**config.mk**
```make
export PLATFORM = asap7
export DESIGN_NAME = comm_msg_tx
export DESIGN_NICKNAME = d
export VERILOG_FILES = /design/src/rtl/comm_msg_tx.sv
export SDC_FILE = /design/constraint.sdc
export NUM_CORES = 1
export LEC_CHECK = 0
export BUFFER_PORTS_ARGS = -buffer_cell BUFx4_ASAP7_75t_R
export CORE_MARGIN = 0.5
export CORE_UTILIZATION = 55
export CORNER = WC
export CTS_CLUSTER_SIZE = 24
export DETAILED_ROUTE_END_ITERATION = 10
export PLACE_DENSITY_LB_ADDON = 0.2
export SYNTH_ARGS = -nofsm -noshare
export SYNTH_HDL_FRONTEND = slang
export SYNTH_SLANG_ARGS = --single-unit
```
**constraint.sdc**
```tcl
# times in ps, capacitances in fF
create_clock -name comm_clk -period 490 [get_ports comm_clk]
set_clock_uncertainty 20 [all_clocks]
set_input_delay 0 -clock comm_clk [delete_from_list [all_inputs] [get_ports comm_clk]]
set_output_delay 0 -clock comm_clk [all_outputs]
set_load 3 [all_outputs]
```
**src/rtl/comm_msg_tx.sv**
```systemverilog
// Transmit-side framer for the host UART link: builds PONG/INFO/INVALID/ACK/NONCE
// frames (length, reserved, type, payload, CRC-32) and streams them over valid/ready.
module comm_msg_tx #(
  parameter logic [31:0] INFO_WORD0 = 32'hDEADBEEF,
  parameter logic [31:0] INFO_WORD1 = 32'h13370D13,
  parameter bit          CRC_EN     = 1'b1
) (
  input  logic        comm_clk,
  input  logic        reset,
  input  logic        req_valid,
  input  logic [1:0]  req_kind,
  output logic        req_ready,
  input  logic        nonce_valid,
  input  logic [31:0] nonce_in,
  output logic        nonce_overflow,
  output logic [7:0]  tx_data,
  output logic        tx_valid,
  input  logic        tx_ready,
  output logic        busy
);

  typedef enum logic [2:0] {S_IDLE, S_HDR, S_PAYLOAD, S_CRC, S_PONG} state_t;
  typedef enum logic [1:0] {F_INFO, F_INVALID, F_ACK, F_NONCE} frame_t;

  state_t      state, state_nx;
  frame_t      kind, kind_nx;
  logic [2:0]  cnt, cnt_nx;
  logic [31:0] crc, crc_nx, crc_cur;
  logic [7:0]  data_nx;
  logic        vld_nx;
  logic        pend, start_nonce, xfer;
  logic [31:0] pend_nonce, frame_nonce;

  function automatic logic [31:0] crc_upd(input logic [31:0] c, input logic [7:0] d);
    logic [31:0] r;
    r = c ^ {24'h0, d};
    for (int i = 0; i < 8; i++) r = r[0] ? ((r >> 1) ^ 32'hEDB88320) : (r >> 1);
    return r;
  endfunction

  function automatic frame_t to_frame(input logic [1:0] k);
    case (k)
      2'd1:    return F_INFO;
      2'd2:    return F_INVALID;
      default: return F_ACK;
    endcase
  endfunction

  function automatic logic [7:0] hdr_byte(input frame_t k, input logic [1:0] i);
    logic [7:0] b;
    b = 8'h00;
    if (i == 2'd0) begin
      case (k)
        F_INFO:  b = 8'd16;
        F_NONCE: b = 8'd12;
        default: b = 8'd8;
      endcase
    end else if (i == 2'd3) begin
      case (k)
        F_INFO:    b = 8'h00;
        F_INVALID: b = 8'h01;
        F_ACK:     b = 8'h04;
        default:   b = 8'h03;
      endcase
    end
    return b;
  endfunction

  // Payload bytes go out MSB first; a nonce occupies the upper half of the word.
  function automatic logic [7:0] pay_byte(input frame_t k, input logic [2:0] i, input logic [31:0] n);
    logic [63:0] w;
    logic [7:0]  b;
    w = (k == F_INFO) ? {INFO_WORD0, INFO_WORD1} : {n, 32'h0};
    case (i)
      3'd0:    b = w[63:56];
      3'd1:    b = w[55:48];
      3'd2:    b = w[47:40];
      3'd3:    b = w[39:32];
      3'd4:    b = w[31:24];
      3'd5:    b = w[23:16];
      3'd6:    b = w[15:8];
      default: b = w[7:0];
    endcase
    return b;
  endfunction

  function automatic logic [7:0] crc_byte(input logic [31:0] c, input logic [1:0] i);
    logic [7:0] b;
    case (i)
      2'd0:    b = c[7:0];
      2'd1:    b = c[15:8];
      2'd2:    b = c[23:16];
      default: b = c[31:24];
    endcase
    return CRC_EN ? ~b : 8'h00;
  endfunction

  assign xfer      = tx_valid && tx_ready;
  assign busy      = (state != S_IDLE);
  assign req_ready = (state == S_IDLE) && !pend && !reset;
  // The byte currently on tx_data is folded in here so the first CRC byte sees it.
  assign crc_cur   = (state == S_HDR || state == S_PAYLOAD) ? crc_upd(crc, tx_data) : crc;

  always_comb begin
    state_nx    = state;
    kind_nx     = kind;
    cnt_nx      = cnt;
    crc_nx      = crc;
    data_nx     = tx_data;
    vld_nx      = tx_valid;
    start_nonce = 1'b0;
    case (state)
      S_IDLE: begin
        if (pend) begin
          start_nonce = 1'b1;
          state_nx    = S_HDR;
          kind_nx     = F_NONCE;
          cnt_nx      = 3'd0;
          crc_nx      = 32'hFFFFFFFF;
          data_nx     = hdr_byte(F_NONCE, 2'd0);
          vld_nx      = 1'b1;
        end else if (req_valid) begin
          kind_nx  = to_frame(req_kind);
          cnt_nx   = 3'd0;
          crc_nx   = 32'hFFFFFFFF;
          vld_nx   = 1'b1;
          state_nx = (req_kind == 2'd0) ? S_PONG : S_HDR;
          data_nx  = (req_kind == 2'd0) ? 8'h01 : hdr_byte(to_frame(req_kind), 2'd0);
        end
      end
      S_HDR: begin
        if (xfer) begin
          crc_nx = crc_cur;
          if (cnt[1:0] != 2'd3) begin
            cnt_nx  = cnt + 3'd1;
            data_nx = hdr_byte(kind, cnt[1:0] + 2'd1);
          end else if (kind == F_INFO || kind == F_NONCE) begin
            state_nx = S_PAYLOAD;
            cnt_nx   = 3'd0;
            data_nx  = pay_byte(kind, 3'd0, frame_nonce);
          end else begin
            state_nx = S_CRC;
            cnt_nx   = 3'd0;
            data_nx  = crc_byte(crc_cur, 2'd0);
          end
        end
      end
      S_PAYLOAD: begin
        if (xfer) begin
          crc_nx = crc_cur;
          if (cnt != ((kind == F_INFO) ? 3'd7 : 3'd3)) begin
            cnt_nx  = cnt + 3'd1;
            data_nx = pay_byte(kind, cnt + 3'd1, frame_nonce);
          end else begin
            state_nx = S_CRC;
            cnt_nx   = 3'd0;
            data_nx  = crc_byte(crc_cur, 2'd0);
          end
        end
      end
      S_CRC: begin
        if (xfer) begin
          if (cnt[1:0] != 2'd3) begin
            cnt_nx  = cnt + 3'd1;
            data_nx = crc_byte(crc, cnt[1:0] + 2'd1);
          end else begin
            state_nx = S_IDLE;
            cnt_nx   = 3'd0;
            vld_nx   = 1'b0;
          end
        end
      end
      S_PONG: begin
        if (xfer) begin
          state_nx = S_IDLE;
          vld_nx   = 1'b0;
        end
      end
      default: begin
        state_nx = S_IDLE;
        vld_nx   = 1'b0;
      end
    endcase
  end

  always_ff @(posedge comm_clk) begin
    if (reset) begin
      state          <= S_IDLE;
      kind           <= F_ACK;
      cnt            <= 3'd0;
      crc            <= 32'hFFFFFFFF;
      tx_data        <= 8'h00;
      tx_valid       <= 1'b0;
      pend           <= 1'b0;
      nonce_overflow <= 1'b0;
    end else begin
      state    <= state_nx;
      kind     <= kind_nx;
      cnt      <= cnt_nx;
      crc      <= crc_nx;
      tx_data  <= data_nx;
      tx_valid <= vld_nx;
      // A nonce landing in the same cycle its predecessor's frame starts is not an overflow.
      if (nonce_valid) begin
        pend <= 1'b1;
        if (pend && !start_nonce) nonce_overflow <= 1'b1;
      end else if (start_nonce) begin
        pend <= 1'b0;
      end
    end
  end

  always_ff @(posedge comm_clk) begin
    if (nonce_valid) pend_nonce <= nonce_in;
    if (start_nonce) frame_nonce <= pend_nonce;
  end

endmodule

```
== After elaboration in Yosys (flattened, before gate mapping) ==
Cells that the tools add are included.

* Register bits after elaboration: 115
* Input port bits: 39
* Output and inout bits: 12
* Logic and storage cells: 159

* Add/subtract/negate cells: 2
* Equality and inequality tests: 33
* Multiplexer cells: 70
* Bitwise logic cells: 12
* Reductions and logical operators: 31

{| class="wikitable"
|+ Operators with widths
! cell !! number
|-
| two-way mux 32 bit || 12
|-
| two-way mux 8 bit || 14
|-
| NOT 13 -> 14 bit || 8
|-
| two-way mux 64 bit || 1
|-
| case mux 32 bit (2 select lines) || 1
|-
| case mux 8 bit (7 select lines) || 1
|-
| two-way mux 3 bit || 18
|-
| case mux 8 bit (4 select lines) || 1
|-
| XOR 32 x 8 -> 32 bit || 1
|-
| case mux 8 bit (3 select lines) || 1
|-
| case mux 5 bit (2 select lines) || 2
|-
| inequality test 2 bit, second input constant || 9
|-
| case mux 3 bit (3 select lines) || 2
|-
| NOT 8 bit || 2
|-
| case mux 3 bit (5 select lines) || 1
|-
| equality test 2 bit, second input constant || 6
|-
| equality test 3 x 2 -> 1 bit, second input constant || 4
|-
| equality test 3 bit, second input constant || 4
|-
| two-way mux 1 bit || 10
|-
| zero test 2 bit || 4
|-
| two-way mux 2 bit || 4
|-
| AND reduction 4 bit || 2
|-
| AND reduction 8 bit || 1
|-
| equality test 2 x 1 -> 1 bit, second input constant || 3
|-
| other kinds (21) || 36
|}

== Longest topological paths before layout ==
Gate-level depths: netlist of run 1.

* Depth in word-level cells: 23
* Gate-level depth with buffers: 10
* Gate-level depth less buffers: 7

== Worst setup path after synthesis of run 1 ==
No wires, ideal clock.

* Path type: flip-flop to flip-flop
* From: register pend
* To: register tx_data[7]
* Setup time: 29.8 ps
* Arrival time: 464.3 ps
* Data required time: 440.2 ps
* Path slack: -24.1 ps
* Cell stages (with the launch flop): 8
* Buffers on the path: 0
* Cell sequence: DFFHQNx1 INVx1 OR3x1 AND2x2 OA211x2 OA211x2 OA211x2 AOI211x1

* Longest elaborated chain between the ends: 2
* Elaborated cells on any way between the ends: 4

{| class="wikitable"
|+ RTL lines
! element !! line !! source
|-
| start: declaration || 31 || <nowiki>logic pend, start_nonce, xfer;</nowiki>
|-
| start signal: assignment || 194 || <nowiki>pend <= 1'b0;</nowiki>
|-
| start signal: assignment || 205 || <nowiki>pend <= 1'b1;</nowiki>
|-
| start signal: assignment || 208 || <nowiki>pend <= 1'b0;</nowiki>
|-
| inequality test 3 bit (no line) / two-way mux 8 bit (equally long branches) || - ||
|-
| AND reduction 6 bit (no line) / case mux 8 bit (4 select lines) (equally long branches) || - ||
|-
| end signal: assignment || 201 || <nowiki>tx_data <= data_nx;</nowiki>
|-
| end: declaration || 16 || <nowiki>output logic [7:0] tx_data,</nowiki>
|}

Several ways; a longest one is shown, not always the timed one.
A chain may end at the register's enable or synchronous reset.

== Worst setup path in the final report of run 1 ==
* From: register crc[0]
* To: register tx_data[7]

* Longest elaborated chain between the ends: 15
* Elaborated cells on any way between the ends: 17

{| class="wikitable"
|+ RTL lines
! element !! line !! source
|-
| start: declaration || 28 || <nowiki>logic [31:0] crc, crc_nx, crc_cur;</nowiki>
|-
| start signal: assignment || 200 || <nowiki>crc <= crc_nx;</nowiki>
|-
| XOR 32 x 8 -> 32 bit * || 36 || <nowiki>r = c ^ {24'h0, d};</nowiki>
|-
| two-way mux 32 bit * (8 in series) || 37 || <nowiki>for (int i = 0; i < 8; i++) r = r[0] ? ((r >> 1) ^ 32'hEDB88320) : (r >> 1);</nowiki>
|-
| two-way mux 32 bit * || 102 || <nowiki>assign crc_cur = (state == S_HDR || state == S_PAYLOAD) ? crc_upd(crc, tx_data) : crc;</nowiki>
|-
| NOT 8 bit * || 95 || <nowiki>return CRC_EN ? ~b : 8'h00;</nowiki>
|-
| two-way mux 8 bit || 137 || <nowiki>end else if (kind == F_INFO || kind == F_NONCE) begin</nowiki>
|-
| two-way mux 8 bit || 134 || <nowiki>if (cnt[1:0] != 2'd3) begin</nowiki>
|-
| two-way mux 8 bit || 132 || <nowiki>if (xfer) begin</nowiki>
|-
| case mux 8 bit (4 select lines) * || 112 || <nowiki>case (state)</nowiki>
|}

Every way passes the cells marked *; elsewhere a longest branch is shown, timed or not. The select of a mux whose other input is x is not followed.

==> results.py, run 1 <==
metrics = {
    "logic_synthesis": {
        "gate_count_after_technology_mapping": 746,
        "synth_top_flop_cell": "DFFHQNx1",
        "synth.net_count": 785,
        "netlist-cell-type-count": 37,
        "post_synth_instance_area_um2": 97.2,
        "synth_seq_cells": 115,
        "synthesis_warnings": 1,
        "seq_area_frac_synth": 0.345,
        "postSynthAreaPerCell_um2": 0.130,
        "postSynth.asyncResetShare": 0,
    },
    "clock_network": {
        "clk_pin_slew_worst_paths_ps": 23,
        "clkSinkCount": 115,
        "tritoncts": "built",
        "worst_skew_pair.late_latency_ps": 125,
        "total_clock_buffers_created_by_cts": 17,
        "cts_max_path_buffers": 2,
        "clk_root_buffer_cell": "BUFx4",
        "htree_num_levels": 4,
    },
    "critical_path": {
        "cp_max_fo": 4,
        "crit_path_top_delay_cell": "DFFHQNx1",
        "cell_chain_critical_path": "XNOR2x1, XNOR2x2, XOR2x2, XNOR2x2, AO221x1, OA211x2, AOI211x1",
        "timing.critical_path.to_type": "register",
        "required_ps": 563,
        "path_delay_family": "XOR/XNOR gates",
        "worst_setup_path_start_kind": "register",
        "cp.buffers_inverters": 0,
        "critPathArrivalTime_ps": 573,
        "worst-setup-path-type": "register to register",
        "cp_slowest_stage_delay_ps": 90,
        "critical_path.most_common_cell": "XNOR2x2",
    },
    "hold_path": {
        "hp-class": "primary input to register",
    },
    "job": {
        "timing.max_cap.violations": 0,
    },
    "route": {
        "antenna_violating_nets_post_route": 0,
        "detail_route.wirelength.m2_um": 827,
        "drt_iter0_markers": 202,
        "routed_wire_length_um": 2370,
        "m4_wirelength_um": 217,
        "drt-pass1-iter-count": 4,
        "drt-vias-per-instance": 7.24,
        "drc": 0,
        "m3_length_um": 1290,
        "route.detailed.wl_per_inst_um": 2.10,
        "routed.top_layer": "M5",
        "routed-via-count": 8162,
    },
    "floorplan": {
        "floorplan.initialDensity": 0.555,
        "dieWidth_um": 14.3,
        "die_height_um": 14.3,
        "design.die.area_um2": 204,
        "num_rows": 49,
        "fp.coreArea_um2": 175,
        "floorplan.io_pins": 51,
    },
    "status": {
        "status": "complete, but fails checks",
        "violations": "negative setup slack",
    },
    "finish": {
        "mostFrequentLayoutCell": "BUFx2",
        "highest_count_cells_in_the_layout_ignoring_fill_and_taps": "230 x BUFx2, 114 x DFFHQNx1, 96 x AO21x1",
        "synthToLayoutAreaGrowth_pct": 31.4,
        "design.final.nets": 1056,
        "num_antenna_cells": 0,
        "drive_gt1_frac": 0.515,
        "final_cell_count_no_fill": 1127,
        "area_of_all_placed_cells_without_fillers_um2": 128,
    },
    "sta": {
        "highest_clock_rate_mhz": 2000,
        "relative_slew_slack": 0.363,
        "hold_violations": 0,
        "setup_violations": 4,
        "rsz0062_at_grt": "true",
        "slew_viol_final": 0,
        "final_period_minus_worst_setup_slack_ps": 500,
        "worst_pin_slew_ps": 204,
        "postLayoutSetupSlackWorst_ps": -9.58,
        "finalCritPeriodShare": 1.02,
    },
    "global_route": {
        "grt_max_degree": 55,
        "via_count_of_the_first_global_routing_pass": 7585,
        "grt_first_pass_wirelength_um": 3700,
        "grt_util_all_layers": 0.142,
        "grt_remaining_overflow": 0,
    },
    "placement": {
        "gp_congestion": 0.628,
        "placedCellCount": 922,
        "place.port_buffers": 50,
        "detailed_place.area_um2": 108,
        "dp_wirelength_um": 1590,
    },
    "power": {
        "max-vdd-ir-drop_uv": 6750,
        "total_leakage_power_uw": 1.62,
        "cellPowerDensity_nw_per_um2": 13800,
    },
}
-- through the flow --
step | util | setup TNS [ps] | hold WS, ps | total power (uW) | setup WS [ps]
3_5_place_dp | 0.616 | -5.50 | 29.2 | 1400 | -5.50
5_1_grt | 0.729 | -71.6 | 0.388 | 1810 | -15.8
2_1_floorplan | - | -21.8 | -7.99 | 1230 | -18.8
4_1_cts | 0.724 | -4.64 | 0.00694 | 1740 | -3.68
6_report | 0.729 | -19.4 | 3.77 | 1770 | -9.58
3_3_place_gp | 0.616 | 0 | 28.9 | 1390 | 1.54
-- layout make-up --
cell class                 count  area [um2]
clock buffer                  23        5.53
clock inverter                 8        1.05
tap                           98        2.86
multi-input combinational    531        57.6
timing repair buffer         305        25.0
sequential                   115        33.5
inverter                      47        2.13
fill                         796        47.4
-- per-layer routing --
layer / global-route usage / vias to the layer above
M7: 0 / -
M4: 0.0314 / 41
M2: 0.306 / 4452
M1: - / 3129
M3: 0.320 / 540
M5: 0.0205 / 0
M6: 0 / 0
-- final timing paths --
| path | endpoint | cells after the start | slack [ps] | start |
|---|---|---|---|---|
| worst max-delay path | tx_data[7] | 7 | -10 | crc[0] |
| worst min-delay path | pend_nonce[9] | 6 | 4 | nonce_in[9] |
| worst max register to register | tx_data[7] | 7 | -10 | crc[0] |
| worst min register to register | frame_nonce[1] | 1 | 57 | frame_nonce[1] |
-- cell families (layout without fill, tap and decap cells) --
| logic type | Yosys count | count (layout) | synth area share |
|---|---|---|---|
| simple gates | 208 | 208 | 0.191 |
| buf+inv | 100 | 383 | 0.0641 |
| compound gates | 248 | 248 | 0.277 |
| fa+ha+maj | 1 | 1 | 0.00135 |
| flops | 115 | 115 | 0.345 |
| xor+xnor | 74 | 74 | 0.122 |
-- worst register-to-register path: stages, from the launching register on --
cell and delay, ps:
DFFHQNx1 90, XNOR2x1 44, XNOR2x2 71, XOR2x2 64, XNOR2x2 60, AO221x1 43, OA211x2 55, AOI211x1 24
-- cell usage after synthesis, drive strengths merged, types with 6 or more instances --
cell type / n / area, um2
AND2: 22 / 1.92
AND3: 47 / 4.11
AO21: 96 / 8.40
AOI21: 45 / 5.25
AOI221: 6 / 1.22
BUF: 53 / 4.14
DFFHQN: 115 / 33.5
INV: 47 / 2.08
NAND2: 57 / 4.99
NOR2: 36 / 3.15
OA21: 37 / 3.78
OA211: 41 / 4.78
OR3: 30 / 2.62
XNOR2: 57 / 9.16
XOR2: 17 / 2.73
-- flip-flops by register name (all words and copies together) (netlist names), 2 cells and up --
name	cells
cnt	3
crc	32
frame_nonce	32
kind	2
pend_nonce	32
state	3
tx_data	8
-- power by group --
part	internal, uW	switching [uW]	leakage [uW]
sequential	336	55.8	0.361
combinational	621	449	1.13
clock	198	104	0.132
total	1150	609	1.62
-- what timing repair did --
item	CTS	global route
setup endpoints to repair	10	18
resized for setup	9	11
setup buffers	6	8
hold endpoints to repair	59	0
hold buffers	160	0
pin swaps	5	10
(Power assumes the default switching activity.)
==> inputs of run 2 (changes only) <==
--- a/config.mk
+++ b/config.mk
@@ -6,10 +6,11 @@
 export NUM_CORES = 1
 export LEC_CHECK = 0
 export BUFFER_PORTS_ARGS = -buffer_cell BUFx4_ASAP7_75t_R
+export CORE_ASPECT_RATIO = 1.75
 export CORE_MARGIN = 0.5
 export CORE_UTILIZATION = 55
 export CORNER = WC
-export CTS_CLUSTER_SIZE = 24
+export CTS_CLUSTER_SIZE = 25
 export DETAILED_ROUTE_END_ITERATION = 10
 export PLACE_DENSITY_LB_ADDON = 0.2
 export SYNTH_ARGS = -nofsm -noshare
==> constraint.sdc (replaced) <==
# times in ps, capacitances in fF
create_clock -name comm_clk -period 440 [get_ports comm_clk]
set_clock_uncertainty 20 [all_clocks]
set_input_delay 0 -clock comm_clk [delete_from_list [all_inputs] [get_ports comm_clk]]
set_output_delay 0 -clock comm_clk [all_outputs]
set_load 3 [all_outputs]
==> run 2 against run 1 <==
Effect of this change:
- the flow still finishes with violations (negative setup slack)
- die area increased by 0.50%
- register-to-register slack got worse by 46 ps
- first-iteration DRC count grew 3.0%
- clock power up 8.9%
- non-clock buffer count rose by 89
- sequential share of layout area decreased by 1.8 points
- total power up 20%
- utilization increased by 6.4 points
- critical path depth is 1 higher
- cell count grew 11%
==> results.py, run 2 (synthesis results as in run 1) <==
metrics = {
    "hold_path": {
        "whs_path_depth": 6,
        "hp-class": "primary input to register",
        "timing.hold.worst_endpoint": "state[1]",
        "hold_start": "reset",
    },
    "critical_path": {
        "path_delay_family": "XOR/XNOR gates",
        "worst_setup_path_start_kind": "register",
        "cp_slowest_stage_delay_ps": 85,
        "rr_endpoint": "crc[18]",
        "crit_path_top_delay_cell": "DFFHQNx1",
        "ff2ff_path_depth": 8,
        "cp_max_fo": 4,
        "critical_path.reg2reg.startpoint": "tx_data[6]",
        "worst-setup-path-type": "register to register",
        "rrSetupSlack_ps": -55,
        "critical_path.most_common_cell": "XNOR2x2",
        "timing.critical_path.to_type": "register",
        "required_ps": 522,
        "cp.buffers_inverters": 1,
        "cell_chain_critical_path": "XNOR2x2, XNOR2x2, XOR2x2, BUFx3, XNOR2x2, XNOR2x2, OA21x2, AOI21x1",
        "critPathArrivalTime_ps": 577,
    },
    "power": {
        "max-vdd-ir-drop_uv": 10900,
        "swShare": 0.339,
        "power.net_switching_uw": 721,
        "seq_power_share": 0.206,
        "cellPowerDensity_nw_per_um2": 15500,
        "combinationalPowerShare": 0.638,
        "p_int_uw": 1400,
        "part_of_the_power_in_the_clock_network": 0.155,
        "total_leakage_power_uw": 1.81,
    },
    "clock_network": {
        "clkSinkCount": 115,
        "cts_max_path_buffers": 2,
        "clk_pin_slew_worst_paths_ps": 21,
        "total_clock_buffers_created_by_cts": 17,
        "clk_root_buffer_cell": "BUFx4",
        "worst_skew_pair.late_latency_ps": 127,
        "tritoncts": "built",
        "htree_num_levels": 4,
    },
    "sta": {
        "highest_clock_rate_mhz": 2020,
        "postLayoutSetupSlackWorst_ps": -55.5,
        "relative_slew_slack": 0.313,
        "rsz0062_at_grt": "true",
        "slew_viol_final": 0,
        "final.setup.tns_ps": -993,
        "hold_violations": 0,
        "fin_worst_hold_slack_ps": 3.05,
        "finalCritPeriodShare": 1.13,
        "setup_violations": 34,
        "worst_pin_slew_ps": 220,
        "final_period_minus_worst_setup_slack_ps": 495,
    },
    "status": {
        "status": "complete, but fails checks",
        "violations": "negative setup slack",
    },
    "global_route": {
        "grt_first_pass_wirelength_um": 4140,
        "grt_util_all_layers": 0.166,
        "grt_max_degree": 67,
        "grt_remaining_overflow": 0,
        "via_count_of_the_first_global_routing_pass": 8259,
    },
    "route": {
        "drc": 0,
        "drt_iter0_markers": 208,
        "detail_route.wirelength.m2_um": 769,
        "route.detailed.wl_per_inst_um": 2.23,
        "antenna_violating_nets_post_route": 0,
        "m3_length_um": 1680,
        "drt-vias-per-instance": 6.85,
        "routed-via-count": 8531,
        "m4_wirelength_um": 152,
        "routed_wire_length_um": 2780,
        "drt-pass1-iter-count": 4,
    },
    "finish": {
        "postLayoutCoreUtil": 0.794,
        "drive_gt1_frac": 0.564,
        "biggestRegsByFlops": "crc (32), frame_nonce (32), pend_nonce (32)",
        "synthToLayoutAreaGrowth_pct": 41.0,
        "highest_count_cells_in_the_layout_ignoring_fill_and_taps": "273 x BUFx2, 114 x DFFHQNx1, 96 x AO21x1",
        "design.final.nets": 1145,
        "n_fill_cell": 716,
        "num_antenna_cells": 0,
        "mostFrequentLayoutCell": "BUFx2",
    },
    "floorplan": {
        "num_rows": 64,
        "floorplan.initialDensity": 0.563,
        "dieWidth_um": 11.0,
        "floorplan.io_pins": 51,
        "die_height_um": 18.6,
        "fp.coreArea_um2": 173,
        "design.die.area_um2": 205,
    },
    "placement": {
        "pre_cts_ws_ps": -57.4,
        "gp_congestion": 0.603,
        "dp_wirelength_um": 1870,
        "place.port_buffers": 50,
    },
    "job": {
        "timing.max_cap.violations": 0,
    },
}
-- run 2: changes by cell type in the layout (fill, tap and decap cells not counted), sizes merged --
cell / change
CKINVDC: -1
INV: -5
BUF: +95
-- run 2: cell type report --
class | count | area, um2 | share of cell area
multi-input cells | 531 | 58.3 | 0.425
clock buffers | 29 | 6.08 | 0.0444
flip-flops and latches | 115 | 33.5 | 0.245
repair buffers | 394 | 33.1 | 0.241
well taps | 128 | 3.73 | 0.0272
clock inverters | 2 | 0.146 | 0.00106
inverters | 47 | 2.16 | 0.0157
-- run 2: worst max path at each step --
stage	from	to	slack, ps	depth (start not counted)
6_report	tx_data[6]	crc[18]	-55	8
5_1_grt	tx_data[6]	tx_data[7]	-64	7
4_1_cts	tx_data[6]	tx_data[7]	-51	7
3_5_place_dp	crc[0]	crc[20]	-57	8
3_3_place_gp	cnt[0]	tx_data[1]	-50	8
2_1_floorplan	tx_data[0]	tx_data[7]	-68	7
-- run 2: what timing repair did --
action                                  CTS  global route
gates cloned                              0             2
endpoints found under the setup margin   38            43
hold buffers                            169             2
setup buffers                            25            13
endpoints found under the hold margin    57             2
pin swaps                                38            26
gates resized for setup                  31            23
-- run 2: routing by layer --
layer,part of all wire,global-route usage
M6,0,0
M7,0,0
M2,0.28,0.258
M3,0.60,0.413
M4,0.055,0.0367
M5,0.066,0.0811
-- run 2: worst reg2reg max path: cells and delay by family, from the launching register on --
family	cells	stage delay (ps)
compound gates	2	56
xor+xnor	5	284
flops	1	85
buf+inv	1	28
-- run 2: power groups by stage --
stage / combinational (uW) / clock (uW) / sequential (uW)
after floorplan: 942 / 0 / 433
after global placement: 1200 / 0 / 446
after detailed placement: 1210 / 0 / 447
after CTS: 1290 / 328 / 437
after global routing: 1390 / 338 / 443
final: 1360 / 330 / 439
-- run 2: metrics by stage --
stage                     cells  area, um2  total power (uW)
final                      1246        137              2130
after global routing       1246        137              2170
after CTS                  1233        135              2060
after detailed placement   1012        114              1660
after global placement     1012        114              1650
after floorplan             746       97.9              1370
==> inputs of run 3 (changes only) <==
--- a/config.mk
+++ b/config.mk
@@ -6,9 +6,11 @@
 export NUM_CORES = 1
 export LEC_CHECK = 0
 export BUFFER_PORTS_ARGS = -buffer_cell BUFx4_ASAP7_75t_R
+export CELL_PAD_IN_SITES_DETAIL_PLACEMENT = 1
+export CELL_PAD_IN_SITES_GLOBAL_PLACEMENT = 1
 export CORE_ASPECT_RATIO = 1.75
 export CORE_MARGIN = 0.5
-export CORE_UTILIZATION = 55
+export CORE_UTILIZATION = 44
 export CORNER = WC
 export CTS_CLUSTER_SIZE = 25
 export DETAILED_ROUTE_END_ITERATION = 10
==> run 3 against run 2 <==
Effect of this change:
- the run still ends with negative setup slack unresolved
- hold slack better by 7.8 ps
- die area up 23%
- via count up 2.2%
- global-route usage down 0.89 points
- non-clock buffer count down 4
- sequential power about the same
- routed wire length up 17%
- cell count up 1.0%
- sequential share of layout area down 0.14 points
- count of clock-buffer cells in the layout down 4
==> results.py, run 3 (synthesis results as in run 1) <==
metrics = {
    "power": {
        "max-vdd-ir-drop_uv": 12900,
        "swShare": 0.350,
        "p_int_uw": 1390,
        "combinationalPowerShare": 0.647,
        "power.net_switching_uw": 749,
        "seq_power_share": 0.206,
        "part_of_the_power_in_the_clock_network": 0.147,
        "total_leakage_power_uw": 1.83,
        "cellPowerDensity_nw_per_um2": 15500,
    },
    "clock_network": {
        "total_clock_buffers_created_by_cts": 17,
        "clk_root_buffer_cell": "BUFx4",
        "clk_pin_slew_worst_paths_ps": 21,
        "cts_max_path_buffers": 2,
        "worst_skew_pair.late_latency_ps": 128,
        "tritoncts": "built",
        "clkSinkCount": 115,
        "htree_num_levels": 4,
    },
    "route": {
        "detail_route.wirelength.m2_um": 951,
        "drt-vias-per-instance": 6.93,
        "drt_iter0_markers": 161,
        "m3_length_um": 2010,
        "routed-via-count": 8722,
        "routed_wire_length_um": 3260,
        "drt-pass1-iter-count": 4,
        "route.detailed.wl_per_inst_um": 2.59,
        "drc": 0,
        "m4_wirelength_um": 154,
        "antenna_violating_nets_post_route": 0,
    },
    "finish": {
        "mostFrequentLayoutCell": "BUFx2",
        "synthToLayoutAreaGrowth_pct": 41.8,
        "design.final.nets": 1141,
        "highest_count_cells_in_the_layout_ignoring_fill_and_taps": "273 x BUFx2, 114 x DFFHQNx1, 95 x AO21x1",
        "postLayoutCoreUtil": 0.634,
        "final_cell_count_no_fill": 1259,
        "num_antenna_cells": 0,
        "biggestRegsByFlops": "crc (32), frame_nonce (32), pend_nonce (32)",
        "drive_gt1_frac": 0.562,
    },
    "placement": {
        "place.port_buffers": 50,
        "dp_wirelength_um": 2050,
        "gp_congestion": 0.617,
        "placedCellCount": 1019,
    },
    "critical_path": {
        "cell_chain_critical_path": "XNOR2x1, XNOR2x2, XOR2x2, XNOR2x2, AO221x1, OA211x2, AOI211x1",
        "crit_path_top_delay_cell": "DFFHQNx1",
        "rrSetupSlack_ps": -68,
        "worst-setup-path-type": "register to register",
        "timing.critical_path.to_type": "register",
        "worstSetupStartpoint": "tx_data[0]",
        "cp_max_fo": 4,
        "cp_slowest_stage_delay_ps": 94,
        "ff2ff_path_depth": 7,
        "worst_setup_path_start_kind": "register",
        "critical_path.reg2reg.startpoint": "tx_data[0]",
        "critPathArrivalTime_ps": 585,
        "rr_endpoint": "tx_data[7]",
        "critical_path.most_common_cell": "XNOR2x2",
        "required_ps": 517,
    },
    "hold_path": {
        "hp-class": "primary input to register",
        "hold_start": "req_kind[1]",
        "timing.hold.worst_endpoint": "tx_data[4]",
        "whs_path_depth": 6,
    },
    "global_route": {
        "via_count_of_the_first_global_routing_pass": 8753,
        "grt_first_pass_wirelength_um": 4810,
        "grt_util_all_layers": 0.157,
        "grt_remaining_overflow": 0,
        "grt_max_degree": 62,
    },
    "sta": {
        "slew_viol_final": 0,
        "highest_clock_rate_mhz": 1970,
        "finalCritPeriodShare": 1.15,
        "worst_pin_slew_ps": 211,
        "postLayoutSetupSlackWorst_ps": -68.2,
        "setup_violations": 35,
        "final.setup.tns_ps": -1213,
        "final_period_minus_worst_setup_slack_ps": 508,
        "hold_violations": 0,
        "relative_slew_slack": 0.340,
        "rsz0062_at_grt": "true",
    },
    "floorplan": {
        "fp.coreArea_um2": 217,
        "num_rows": 72,
        "floorplan.io_pins": 51,
        "floorplan.initialDensity": 0.447,
        "dieWidth_um": 12.2,
        "die_height_um": 20.7,
        "design.die.area_um2": 253,
    },
    "status": {
        "violations": "negative setup slack",
        "status": "complete, but fails checks",
    },
    "job": {
        "timing.max_cap.violations": 0,
    },
}
==> run 3: changes by cell type in the layout (fill, tap and decap cells not counted), sizes merged <==
| cell | delta |
|---|---|
| INV | +5 |
| BUF | -8 |
==> run 3: layer usage <==
layer	global-route usage	up-vias	share of wire
M7	0	-	0
M6	0	0	0
M5	0.0530	0	0.042
M4	0.0243	106	0.047
M3	0.401	461	0.62
M2	0.262	4855	0.29
M1	-	3300	-
==> run 3: area by class of cell <==
type	count	area, um2
Fill cell	1683	79.5
Multi-Input combinational cell	531	58.4
Clock buffer	25	5.21
Timing Repair Buffer	390	33.6
Clock inverter	7	0.642
Inverter	47	2.20
Tap cell	144	4.20
Sequential cell	115	33.5
==> run 3: what timing repair did <==
action / CTS / global route
resized for setup: 45 / 38
endpoints found under the hold margin: 56 / 19
cloned: 0 / 1
pin swaps: 41 / 34
hold buffers: 173 / 4
setup endpoints to repair: 49 / 53
setup buffers: 22 / 15
==> run 3: how the worst max path moves through the flow <==
stage                  to  slack [ps]  depth (start not counted)
6_report       tx_data[7]         -68                          7
5_1_grt        tx_data[7]         -73                          7
4_1_cts        tx_data[7]         -54                          7
3_5_place_dp      crc[23]         -52                          8
3_3_place_gp      crc[20]         -40                          8
2_1_floorplan  tx_data[7]         -68                          7
==> run 3: power groups by stage <==
stage | Clock (uW) | Combinational, uW | Sequential (uW)
2_1_floorplan | 0 | 942 | 433
3_3_place_gp | 0 | 1210 | 446
3_5_place_dp | 0 | 1220 | 447
4_1_cts | 312 | 1310 | 438
5_1_grt | 323 | 1420 | 445
6_report | 314 | 1380 | 441
==> run 3: worst max-delay path, delay by kind of cell, from the launching register on <==
kind | cells | cell delay (ps)
AO/OA/AOI/OAI | 3 | 122
XOR/XNOR | 4 | 243
flip-flops | 1 | 94
==> run 3: stage by stage <==
stage	setup WS, ps	area [um2]	power (uW)	hold WS (ps)
after global placement	-40.2	114	1650	28.9
final	-68.2	138	2140	10.8
after global routing	-73.1	138	2190	7.46
after CTS	-53.6	136	2060	-69.4
after floorplan	-68.3	97.9	1370	-7.99
after detailed placement	-52.4	114	1670	29.2
